**config.mk**
```make
export PLATFORM = asap7
export DESIGN_NAME = deserializer_align
export DESIGN_NICKNAME = d
export VERILOG_FILES = /design/src/rtl/deserializer_align_pkg.sv /design/src/rtl/deserializer_align_fsm.sv /design/src/rtl/deserializer_align.sv
export SDC_FILE = /design/constraint.sdc
export NUM_CORES = 1
export LEC_CHECK = 0
export BUFFER_PORTS_ARGS = -buffer_cell BUFx2_ASAP7_75t_R
export CORE_MARGIN = 1
export CORE_UTILIZATION = 54
export CORNER = WC
export CTS_BUF_LIST = BUFx4_ASAP7_75t_R
export DETAILED_ROUTE_END_ITERATION = 12
export PLACE_DENSITY = 0.84
export SLEW_MARGIN = 10
export SYNTH_ARGS = -nofsm -noshare
export SYNTH_HDL_FRONTEND = slang
export SYNTH_SLANG_ARGS = --single-unit
```
**constraint.sdc**
```tcl
# times in ps, capacitances in fF
create_clock -name clk -period 370 [get_ports clk]
set_input_delay 92.5 -clock clk [delete_from_list [all_inputs] [get_ports clk]]
set_output_delay 92.5 -clock clk [all_outputs]
set_load 10 [all_outputs]
```
**src/rtl/deserializer_align_pkg.sv**
```systemverilog
// Shared definitions for the serial receive lane: alignment state encoding and
// default word geometry.
package deserializer_align_pkg;

    typedef enum logic [1:0] {
        ST_SEARCH  = 2'd0,
        ST_CONFIRM = 2'd1,
        ST_LOCKED  = 2'd2
    } align_state_e;

    localparam int         DEF_WIDTH = 8;
    localparam logic [7:0] DEF_COMMA = 8'hBC;

endpackage

```
**src/rtl/deserializer_align_fsm.sv**
```systemverilog
// Word-alignment state machine: qualifies commas into lock and tracks
// consecutive illegal control words to drop lock.
module align_fsm
    import deserializer_align_pkg::*;
#(
    parameter int LOCK_COUNT = 4,
    parameter int ERR_LIMIT  = 3
) (
    input  logic         clk,
    input  logic         reset_L,
    input  logic         comma_i,
    input  logic         illegal_i,
    input  logic         boundary_i,
    output align_state_e state_o,
    output logic         locked_o
);

    localparam int CW = $clog2(LOCK_COUNT + 1);
    localparam int EW = $clog2(ERR_LIMIT + 1);
    localparam logic [CW-1:0] LOCK_MAX = CW'(LOCK_COUNT);
    localparam logic [EW-1:0] ERR_MAX  = EW'(ERR_LIMIT);

    align_state_e  state_q;
    logic [CW-1:0] comma_cnt_q;
    logic [EW-1:0] err_cnt_q;
    logic          locked_q;

    always_ff @(posedge clk or negedge reset_L) begin
        if (!reset_L) begin
            state_q     <= ST_SEARCH;
            comma_cnt_q <= '0;
            err_cnt_q   <= '0;
            locked_q    <= 1'b0;
        end else begin
            case (state_q)
                ST_SEARCH: begin
                    if (comma_i) begin
                        comma_cnt_q <= CW'(1);
                        if (LOCK_COUNT == 1) begin
                            state_q  <= ST_LOCKED;
                            locked_q <= 1'b1;
                        end else begin
                            state_q <= ST_CONFIRM;
                        end
                    end
                end
                ST_CONFIRM: begin
                    if (boundary_i) begin
                        if (!comma_i) begin
                            state_q     <= ST_SEARCH;
                            comma_cnt_q <= '0;
                        end else if (comma_cnt_q >= LOCK_MAX - 1'b1) begin
                            state_q     <= ST_LOCKED;
                            locked_q    <= 1'b1;
                            comma_cnt_q <= LOCK_MAX;
                        end else begin
                            comma_cnt_q <= comma_cnt_q + 1'b1;
                        end
                    end
                end
                ST_LOCKED: begin
                    if (boundary_i) begin
                        if (!illegal_i) begin
                            err_cnt_q <= '0;
                        end else if (err_cnt_q >= ERR_MAX - 1'b1) begin
                            // Counters restart so the next lock attempt begins clean.
                            state_q     <= ST_SEARCH;
                            locked_q    <= 1'b0;
                            err_cnt_q   <= '0;
                            comma_cnt_q <= '0;
                        end else begin
                            err_cnt_q <= err_cnt_q + 1'b1;
                        end
                    end
                end
                default: begin
                    state_q  <= ST_SEARCH;
                    locked_q <= 1'b0;
                end
            endcase
        end
    end

    assign state_o  = state_q;
    assign locked_o = locked_q;

endmodule

```
**src/rtl/deserializer_align.sv**
```systemverilog
// Serial-to-parallel receiver: shifts in MSB-first bits, aligns on a control
// comma and emits one word with its DK flag per WIDTH clocks once locked.
module deserializer_align
    import deserializer_align_pkg::*;
#(
    parameter int               WIDTH      = DEF_WIDTH,
    parameter logic [WIDTH-1:0] COMMA      = WIDTH'(DEF_COMMA),
    parameter int               LOCK_COUNT = 4,
    parameter int               ERR_LIMIT  = 3
) (
    input  logic             clk,
    input  logic             reset_L,
    input  logic             in,
    input  logic             dk_in,
    output logic [WIDTH-1:0] data_out,
    output logic             dk_out,
    output logic             valid_out,
    output logic             locked
);

    localparam int BW = $clog2(WIDTH);
    localparam logic [BW-1:0] BIT_LAST = BW'(WIDTH - 1);

    logic [WIDTH-2:0] sr_q;
    logic [BW-1:0]    bit_cnt_q;
    logic [WIDTH-1:0] data_out_q;
    logic             dk_out_q;
    logic             valid_out_q;

    logic [WIDTH-1:0] w;
    logic             comma;
    logic             illegal;
    logic             boundary;
    align_state_e     state;

    // w is the word that ends on the bit arriving this cycle.
    assign w        = {sr_q, in};
    assign comma    = dk_in && (w == COMMA);
    assign illegal  = dk_in && (w != COMMA);
    assign boundary = (state != ST_SEARCH) && (bit_cnt_q == BIT_LAST);

    align_fsm #(
        .LOCK_COUNT (LOCK_COUNT),
        .ERR_LIMIT  (ERR_LIMIT)
    ) u_fsm (
        .clk        (clk),
        .reset_L    (reset_L),
        .comma_i    (comma),
        .illegal_i  (illegal),
        .boundary_i (boundary),
        .state_o    (state),
        .locked_o   (locked)
    );

    always_ff @(posedge clk or negedge reset_L) begin
        if (!reset_L) begin
            sr_q        <= '0;
            bit_cnt_q   <= '0;
            data_out_q  <= '0;
            dk_out_q    <= 1'b0;
            valid_out_q <= 1'b0;
        end else begin
            sr_q        <= w[WIDTH-2:0];
            valid_out_q <= 1'b0;
            if (state == ST_SEARCH) begin
                bit_cnt_q <= '0;
            end else if (bit_cnt_q == BIT_LAST) begin
                bit_cnt_q <= '0;
            end else begin
                bit_cnt_q <= bit_cnt_q + 1'b1;
            end
            if (boundary && (state == ST_LOCKED)) begin
                data_out_q  <= w;
                dk_out_q    <= dk_in;
                valid_out_q <= 1'b1;
            end
        end
    end

    assign data_out  = data_out_q;
    assign dk_out    = dk_out_q;
    assign valid_out = valid_out_q;

endmodule

```
==> results of run 1 <==
-- sequential cells by signal, summed over array words and instances, names as in the netlist --
name,count
bit_cnt_q,3
data_out,8
dk_out,1
sr_q,7
u_fsm.comma_cnt_q,3
u_fsm.err_cnt_q,2
u_fsm.locked_o,1
u_fsm.state_o,2
valid_out,1
-- layout make-up --
cell class	instances	area, sq um
Clock inverter	1	0.0729
Tie cell	28	1.22
Timing Repair Buffer	40	3.08
Fill cell	168	10.6
Clock buffer	3	0.306
Tap cell	44	1.28
Sequential cell	28	10.6
Inverter	28	1.40
Multi-Input combinational cell	70	7.33
-- logic make-up after synthesis --
family	synth area share [%]
simple gates	18.0
xor+xnor	1.60
other cells	0.219
flops	53.1
compound gates	17.1
buf+inv	10.1
-- metrics by stage --
step | setup TNS (ps) | utilization (%)
2_1_floorplan | -136 | -
3_3_place_gp | -48.3 | 68.7
3_5_place_dp | -71.1 | 68.7
4_1_cts | -12.0 | 70.5
5_1_grt | -50.9 | 70.5
6_report | -24.1 | 70.5
-- power groups by stage --
stage	combinational (mW)	sequential, mW	clock (mW)
after floorplan	0.0130	0.0538	0
after global placement	0.0203	0.0526	0
after global routing	0.0225	0.0515	0.0358
after detailed placement	0.0207	0.0527	0
after CTS	0.0212	0.0513	0.0341
final	0.0214	0.0513	0.0337
-- synthesized netlist by cell type, drive strengths merged (2+ instances only) --
master      n
AND2        6
AND3        4
AND5        3
AO21        4
AOI21       2
BUF         5
DFFASRHQN  28
INV        28
NAND2      11
NOR2        2
OA21       11
OA211       5
OAI21       3
OR2         2
OR3         4
OR4         2
OR5         2
XOR2        2
-- critical path, cell delays in order, from the launching register on --
cell         delay [ps]
DFFASRHQNx1         103
OR2x2                47
OR4x1                62
OAI21x1              41
AND5x1               70
AO21x2               28
-- cells in the final DEF, fill, tap and decap left out, types with 2 or more instances in the layout --
cell | Yosys | routed
BUFx2 | 0 | 33
DFFASRHQNx1 | 28 | 28
TIEHIx1 | 1 | 28
INVx1 | 23 | 23
NAND2x1 | 11 | 11
OA21x2 | 11 | 11
AND2x2 | 6 | 6
BUFx3 | 2 | 6
OA211x2 | 5 | 5
OR3x1 | 4 | 4
AND3x1 | 4 | 4
INVx3 | 2 | 3
OAI21x1 | 3 | 3
AND5x1 | 3 | 3
AO21x1 | 3 | 3
BUFx4 | 0 | 3
XOR2x2 | 2 | 2
OR4x1 | 2 | 2
OR2x2 | 2 | 2
OR5x1 | 2 | 2
NOR2x1 | 2 | 2
AOI21x1 | 2 | 2
-- how the worst max path moves through the flow --
stage | endpoint
finish | u_fsm.comma_cnt_q[2]$_DFFE_PN0P_
global route | u_fsm.comma_cnt_q[0]$_DFFE_PN0P_
CTS | u_fsm.comma_cnt_q[0]$_DFFE_PN0P_
detailed placement | u_fsm.comma_cnt_q[0]$_DFFE_PN0P_
global placement | u_fsm.comma_cnt_q[0]$_DFFE_PN0P_
floorplan | u_fsm.err_cnt_q[1]$_DFFE_PN0P_
-- metal layers --
metal	part of all wire (%)	wire (microns)	vias up	track usage, %
M1	-	-	536	-
M2	33	115	789	13.9
M3	54	188	98	15.6
M4	8.7	30	12	1.51
M5	3.2	11	0	2.38
M6	0	0	0	0
M7	0	0	-	0
-- repair_timing --
action	in CTS	in global routing
gates resized for setup	2	0
pin swaps	7	0
setup buffers	3	0
setup endpoints to repair	4	6
hold buffers	0	0
==> reports/results.tsv, run 1 <==
metric	value	unit
status	finished with violations	
violations	setup timing	
design_area	25.3	sq um
clk_path_buf_depth	2	
gp_congestion	0.475	
setup_violations	4	
hp-start	in	
grt_max_degree	29	
wl_per_cell	1.43	microns
clock_skew	6.40	ps
async_flop_share	100	%
clockPowerShare	31.7	%
first_global_vias	1391	
final_max_slew_viol_count	0	
cts_tree	built	
numCtsBuffers	3	
clock-sinks	28	
synth-seq-area-share	53.1	%
p_per_area	4200	mW/mm^2
layout-drive-gt1-share	39.9	%
vias_per_cell	5.93	
seqPwrFrac	48.2	%
grt_pass1_wl	599	microns
critPathLaunchType	register	
numPortBuffers	14	
ys_ff_latch	28	
hpwl	265	microns
power.total	0.106	mW
holdCritPathClass	in2reg	
dr_total_vias	1435	
yosysTopAreaCellShare	53.1	%
min_period_over_period	103	%
p_int	0.0709	mW
worstSetupEndpointType	register	
start_util	55.7	%
r2r-end	u_fsm.comma_cnt_q[2]$_DFFE_PN0P_	
fin_nets	203	
grt_usage	6.94	%
crit_required	423	ps
hold_viol	0	
h-tree-depth	1	
switching_share	33.1	%
r2r_cells	5	
dpl_cell_area	24.7	sq um
p_switching	0.0352	mW
placedCellCount	235	
ant_nets	0	
worst_slew_pin_slew	186	ps
n_antenna_cell	0	
core-area	35.9	sq um
slew_headroom	41.8	%
finalNonFillerCells	242	
rsz0062_at_grt	true	
clock_latency	81	ps
critPathMaxFanout	7	
grt-ovfl-total	0	
yosysTopAreaCell	DFFASRHQNx1	
dieWidth	8.09	microns
yosysUniqueCellTypes	32	
synthTopCellsByArea	DFFASRHQNx1, OA21x2, INVx1	
remaining_drc_errors	0	
hold_path_end	sr_q[0]$_DFF_PN0_	
timing.rr.start	sr_q[1]$_DFF_PN0_	
fin_crit	380	ps
drtPass1Iterations	2	
arrival	433	ps
die_h	8.09	microns
r2r_slack	-10	ps
synth_cells	132	
maxCapViolations	0	
dp_worst_setup_slack	-24.8	ps
synth.avg_cell_area	0.152	sq um
path_class	reg2reg	
ys.flop_type	DFFASRHQNx1	
hold_path_depth	1	
drt_iter0_drc	35	
rows	22	
ir_worst_vdd	0.00185	V
cp-startpoint	sr_q[1]$_DFF_PN0_	
io_pins	15	
fin_ws	-9.56	ps
comb_power_share	20.1	%
routed_wl	345	microns
root_buffer	BUFx4	
max_clock_freq	2630	MHz
syn2layout_area_growth	26.5	%
syn-cell-area	20.0	sq um
dieArea	65.4	sq um
total_leakage_power	274	nW
finalHoldWorstSlack	17.5	ps
yosys_warnings	1	
clkTransAtPathRegs	46	ps
Power figures use the tool's default switching activity.
==> run 2, diff against run 1 <==
Settings changed: PLACE_DENSITY 0.84 to 0.78.
==> run 2 against run 1 <==
Effect of this change: count of clock-buffer cells in the layout unchanged; clock power down 6.2%; utilization up 0.69 points; total power is 0.49% lower; the flow still finishes with violations (setup timing); clock skew down 1.7 ps; global-route usage fell by 0.55 points; design area rose by 0.98%.
==> reports/results.tsv, run 2 (synthesis results as in run 1) <==
metric	value	unit	change
hpwl	254	microns	-4.2%
cts_tree	built		
final_util	71.1	%	+0.69 points
fin_ws	-11.0	ps	-1.39 ps
crit_required	424	ps	about the same
clock_skew	4.71	ps	-1.69 ps
hold_viol	0		unchanged
remaining_drc_errors	0		unchanged
rsz0062_at_grt	true		
clkTransAtPathRegs	41	ps	-4 ps
rows	22		unchanged
root_buffer	BUFx4		
hold_path_depth	1		unchanged
violations	setup timing		
syn2layout_area_growth	27.8	%	
total_leakage_power	282	nW	+3.2%
wl_per_cell	1.33	microns	-6.5%
dieArea	65.4	sq um	unchanged
worst_slew_pin_slew	181	ps	-5.63 ps
finalHoldWorstSlack	19.3	ps	+1.82 ps
timing.rr.start	u_fsm.state_o[1]$_DFFE_PN0P_		
n_antenna_cell	0		unchanged
clock_latency	78	ps	-3 ps
r2r-end	u_fsm.comma_cnt_q[0]$_DFFE_PN0P_		
setup_violations	5		+1
dieWidth	8.09	microns	unchanged
fin_crit	381	ps	+1.39 ps
p_per_area	4140	mW/mm^2	-1.5%
start_util	55.7	%	unchanged
route.m4.wl	26	microns	-13%
dpl_cell_area	24.7	sq um	+0.18%
drtPass1Iterations	3		+1
grt_max_degree	29		unchanged
critPathMaxFanout	3		-4
drt_iter0_drc	22		-37%
final_max_slew_viol_count	0		unchanged
placedCellCount	235		unchanged
r2r_slack	-11	ps	about the same
largest_reg_flops	8		unchanged
worstSetupEndpointType	register		
die_h	8.09	microns	unchanged
hold_path_end	sr_q[0]$_DFF_PN0_		
holdCritPathClass	in2reg		
gp_congestion	0.490		+3.2%
final_cell_mix	BUFx2, DFFASRHQNx1, TIEHIx1, INVx1		
ir_worst_vdd	0.00163	V	-12%
slew_headroom	43.5	%	+1.8 points
grt_pass1_wl	550	microns	-8.2%
status	finished with violations		
design_area	25.6	sq um	+0.98%
wl_m3	168	microns	-11%
h-tree-depth	1		unchanged
arrival	435	ps	+3 ps
dr_total_vias	1382		-3.7%
min_period_over_period	103	%	+0.38 points
routed_wl	324	microns	-6.1%
layout-drive-gt1-share	40.2	%	+0.30 points
numPortBuffers	14		unchanged
clock-sinks	28		unchanged
max_clock_freq	2630	MHz	-0.36%
grt-ovfl-total	0		unchanged
grt_usage	6.39	%	-0.55 points
core-area	35.9	sq um	unchanged
vias_per_cell	5.69		-4.1%
fin_nets	204		+0.49%
maxCapViolations	0		unchanged
ant_nets	0		unchanged
numCtsBuffers	3		unchanged
power.total	0.106	mW	-0.49%
hp-start	in		
final_common_cell	BUFx2		
clk_path_buf_depth	2		unchanged
r2r_cells	6		+1
finalNonFillerCells	243		+0.41%
path_class	reg2reg		
drt-m2-wl	119	microns	+3.5%
io_pins	15		unchanged
critPathLaunchType	register		
first_global_vias	1304		-6.3%
run 2: changes by cell type in the layout (fill, tap and decap cells not counted):
cell | before | now
BUFx3 | 6 | 1
BUFx2 | 33 | 37
BUFx12f | 0 | 1
BUFx6f | 1 | 2
INVx2 | 1 | 2
INVx3 | 3 | 2
run 2: area by class of cell:
class | count | area [sq um]
clock inverter | 1 | 0.0583
timing repair buffer | 41 | 3.34
tap | 44 | 1.28
sequential | 28 | 10.6
multi-input combinational | 70 | 7.33
fill | 164 | 10.4
inverter | 28 | 1.40
tie | 28 | 1.22
clock buffer | 3 | 0.306
run 2: what timing repair did:
action	4_1_cts	5_1_grt
pin swaps	1	2
hold buffers	0	0
setup endpoints to repair	5	12
setup buffers	1	3
gates resized for setup	0	1
run 2: power breakdown:
group | total (mW) | internal, mW | switching, mW
combinational | 0.0229 | 0.0108 | 0.0119
sequential | 0.0514 | 0.0490 | 0.00228
clock | 0.0316 | 0.0121 | 0.0195
total | 0.106 | 0.0719 | 0.0336
run 2: routing by layer:
layer / track usage [%] / part of all wire [%] / vias to the layer above
M1: - / - / 538
M2: 13.4 / 37 / 752
M3: 13.7 / 52 / 80
M4: 1.70 / 8.0 / 12
M5: 2.25 / 2.8 / 0
M6: 0 / 0 / 0
M7: 0 / 0 / -
run 2: how the worst max path moves through the flow:
stage                                             from  slack, ps                               end
after global placement                           dk_in        -12  u_fsm.comma_cnt_q[1]$_DFFE_PN0P_
after global routing      u_fsm.state_o[1]$_DFFE_PN0P_        -17  u_fsm.comma_cnt_q[0]$_DFFE_PN0P_
after floorplan                 bit_cnt_q[0]$_DFF_PN0_        -12    u_fsm.err_cnt_q[1]$_DFFE_PN0P_
after CTS                 u_fsm.state_o[1]$_DFFE_PN0P_         -8  u_fsm.comma_cnt_q[0]$_DFFE_PN0P_
final                     u_fsm.state_o[1]$_DFFE_PN0P_        -11  u_fsm.comma_cnt_q[0]$_DFFE_PN0P_
after detailed placement                         dk_in        -18  u_fsm.comma_cnt_q[1]$_DFFE_PN0P_
run 2: metrics by stage:
step | TNS (ps) | worst slack (ps)
2_1_floorplan | -136 | -12.5
3_3_place_gp | -54.1 | -12.4
3_5_place_dp | -76.0 | -18.2
4_1_cts | -22.6 | -7.76
5_1_grt | -53.5 | -16.6
6_report | -26.9 | -11.0
run 2: critical path, stage by stage (launching register included):
cell         delay (ps)
DFFASRHQNx1         105
BUFx6f               38
INVx5                 9
OR5x1                85
OA31x2               42
OA211x2              57
AOI21x1              21
==> run 3, diff against run 2 <==
Settings changed: CORE_UTILIZATION 54 to 60, PLACE_DENSITY 0.78 to 0.82.
Clock period 370 ps to 440 ps, I/O delays scaled along.
==> run 3 against run 2 <==
Effect of this change: the flow now finishes without violations; first-iteration DRC count shrank 32%; non-clock buffer count shrank 20; die area shrank 7.6%; global-route usage grew 0.34 points; utilization grew 2.1 points; clock skew grew 0.19 ps; sequential cell count is the same; critical path type unchanged; critical endpoint is now u_fsm.comma_cnt_q[2]$_DFFE_PN0P_; largest power group unchanged.
==> reports/results.tsv, run 3 (synthesis results as in run 1) <==
metric	value	unit	change
grt_max_degree	29		unchanged
cts-hold-fix-buffers	0		unchanged
h-tree-depth	1		unchanged
clock_latency	78	ps	about the same
start_util	61.6	%	+6.0 points
finalNonFillerCells	221		-9.1%
path_class	reg2reg		
syn2layout_area_growth	18.9	%	
drt_iter0_drc	15		-32%
holdCritPathClass	in2reg		
wl_per_cell	1.37	microns	+2.5%
status	completed		
rsz0062_at_grt	false		
cts_setup_buffers	0		-1
critPathMaxFanout	7		+4
total_leakage_power	244	nW	-14%
crit_chain	INVx3, OR5x1, OAI21x1, AND5x1, AO21x2		
remaining_drc_errors	0		unchanged
fillers	160		-2.4%
final_max_slew_viol_count	0		unchanged
worstSetupEndpointType	register		
crit_required	492	ps	+68 ps
placedCellCount	217		-7.7%
ant_nets	0		unchanged
arrival	459	ps	+24 ps
routed_wl	302	microns	-6.8%
largest_reg_flops	8		unchanged
fin_nets	184		-9.8%
critPathLaunchType	register		
io_pins	15		unchanged
hold_viol	0		unchanged
first_global_vias	1276		-2.1%
clkTransAtPathRegs	42	ps	about the same
cts_tree	built		
r2r_cells	5		-1
final_cell_mix	DFFASRHQNx1, TIEHIx1, INVx1, BUFx2		
clk_path_buf_depth	2		unchanged
dpl_cell_area	23.4	sq um	-5.3%
fin_setup_tns	0	ps	+26.9 ps
fin_crit	406	ps	+25.4 ps
worst_slew_pin_slew	180	ps	-0.658 ps
ir_worst_vdd	0.00295	V	+81%
grt_usage	6.73	%	+0.34 points
setup_violations	0		-5
hpwl	233	microns	-8.4%
core-area	32.5	sq um	-9.7%
dr_total_vias	1283		-7.2%
layout-drive-gt1-share	33.5	%	-6.7 points
rows	21		-4.5%
clock_skew	4.90	ps	+0.191 ps
min_period_over_period	92.4	%	-11 points
vias_per_cell	5.81		+2.1%
grt-ovfl-total	0		unchanged
n_antenna_cell	0		unchanged
slew_headroom	43.7	%	+0.21 points
root_buffer	BUFx4		
design_area	23.8	sq um	-7.0%
fin_ws	33.6	ps	+44.6 ps
max_clock_freq	2460	MHz	-6.3%
dieWidth	7.77	microns	-3.9%
slowest_stage	DFFASRHQNx1		
maxCapViolations	0		unchanged
gp_congestion	0.475		-3.1%
numCtsBuffers	3		unchanged
numPortBuffers	14		unchanged
slowest_delay	113	ps	+8 ps
dieArea	60.4	sq um	-7.6%
clock-sinks	28		unchanged
grt_pass1_wl	536	microns	-2.5%
dp_worst_setup_slack	12.3	ps	+30.5 ps
drtPass1Iterations	3		unchanged
post_cts_resized	0		unchanged
p_per_area	3620	mW/mm^2	-13%
die_h	7.77	microns	-3.9%
hold_path_depth	1		unchanged
## run 3: final timing paths
kind / slack (ps) / startpoint / end
worst max-delay path: 34 / sr_q[5]$_DFF_PN0_ / u_fsm.comma_cnt_q[2]$_DFFE_PN0P_
worst min-delay path: 34 / in / sr_q[0]$_DFF_PN0_
worst max register to register: 34 / sr_q[5]$_DFF_PN0_ / u_fsm.comma_cnt_q[2]$_DFFE_PN0P_
worst min register to register: 86 / sr_q[1]$_DFF_PN0_ / sr_q[2]$_DFF_PN0_
max in group asynchronous: 342 / reset_L / sr_q[4]$_DFF_PN0_
min in group asynchronous: 55 / reset_L / data_out[1]$_DFFE_PN0P_
## run 3: metrics by stage
step	hold WS, ps	total power, mW	utilization [%]
after global routing	31.9	0.0891	73.3
after CTS	33.6	0.0866	73.3
after floorplan	81.8	0.0562	-
final	34.3	0.0861	73.3
after global placement	89.8	0.0594	72.1
after detailed placement	91.6	0.0596	72.1
## run 3: report_power, final
group	total, mW	leakage (nW)	switching, mW	internal [mW]
clock network	0.0274	6.01	0.0169	0.0105
registers	0.0437	57.5	0.00241	0.0412
logic	0.0150	180	0.00867	0.00612
## run 3: critical path, delay by kind of cell (launching register included)
kind	cells	cell delay, ps
compound gates	2	85
buf+inv	1	20
flops	1	113
simple gates	2	161
## run 3: final cells by class
| cell class | count | area (sq um) | area share (%) |
|---|---|---|---|
| Sequential cell | 28 | 10.6 | 44.6 |
| Multi-Input combinational cell | 70 | 7.33 | 30.8 |
| Timing Repair Buffer | 21 | 1.60 | 6.74 |
| Inverter | 28 | 1.40 | 5.89 |
| Tap cell | 42 | 1.22 | 5.15 |
| Tie cell | 28 | 1.22 | 5.15 |
| Clock buffer | 3 | 0.306 | 1.29 |
| Clock inverter | 1 | 0.0729 | 0.307 |
## run 3: layer usage
layer  up-vias  global-route usage, %  wire [microns]
M4           9                   1.89              28
M5           0                   1.45               6
M1         498                      -               -
M3          66                   14.9             158
M2         710                   14.5             109
M7           -                      0               0
M6           0                      0               0
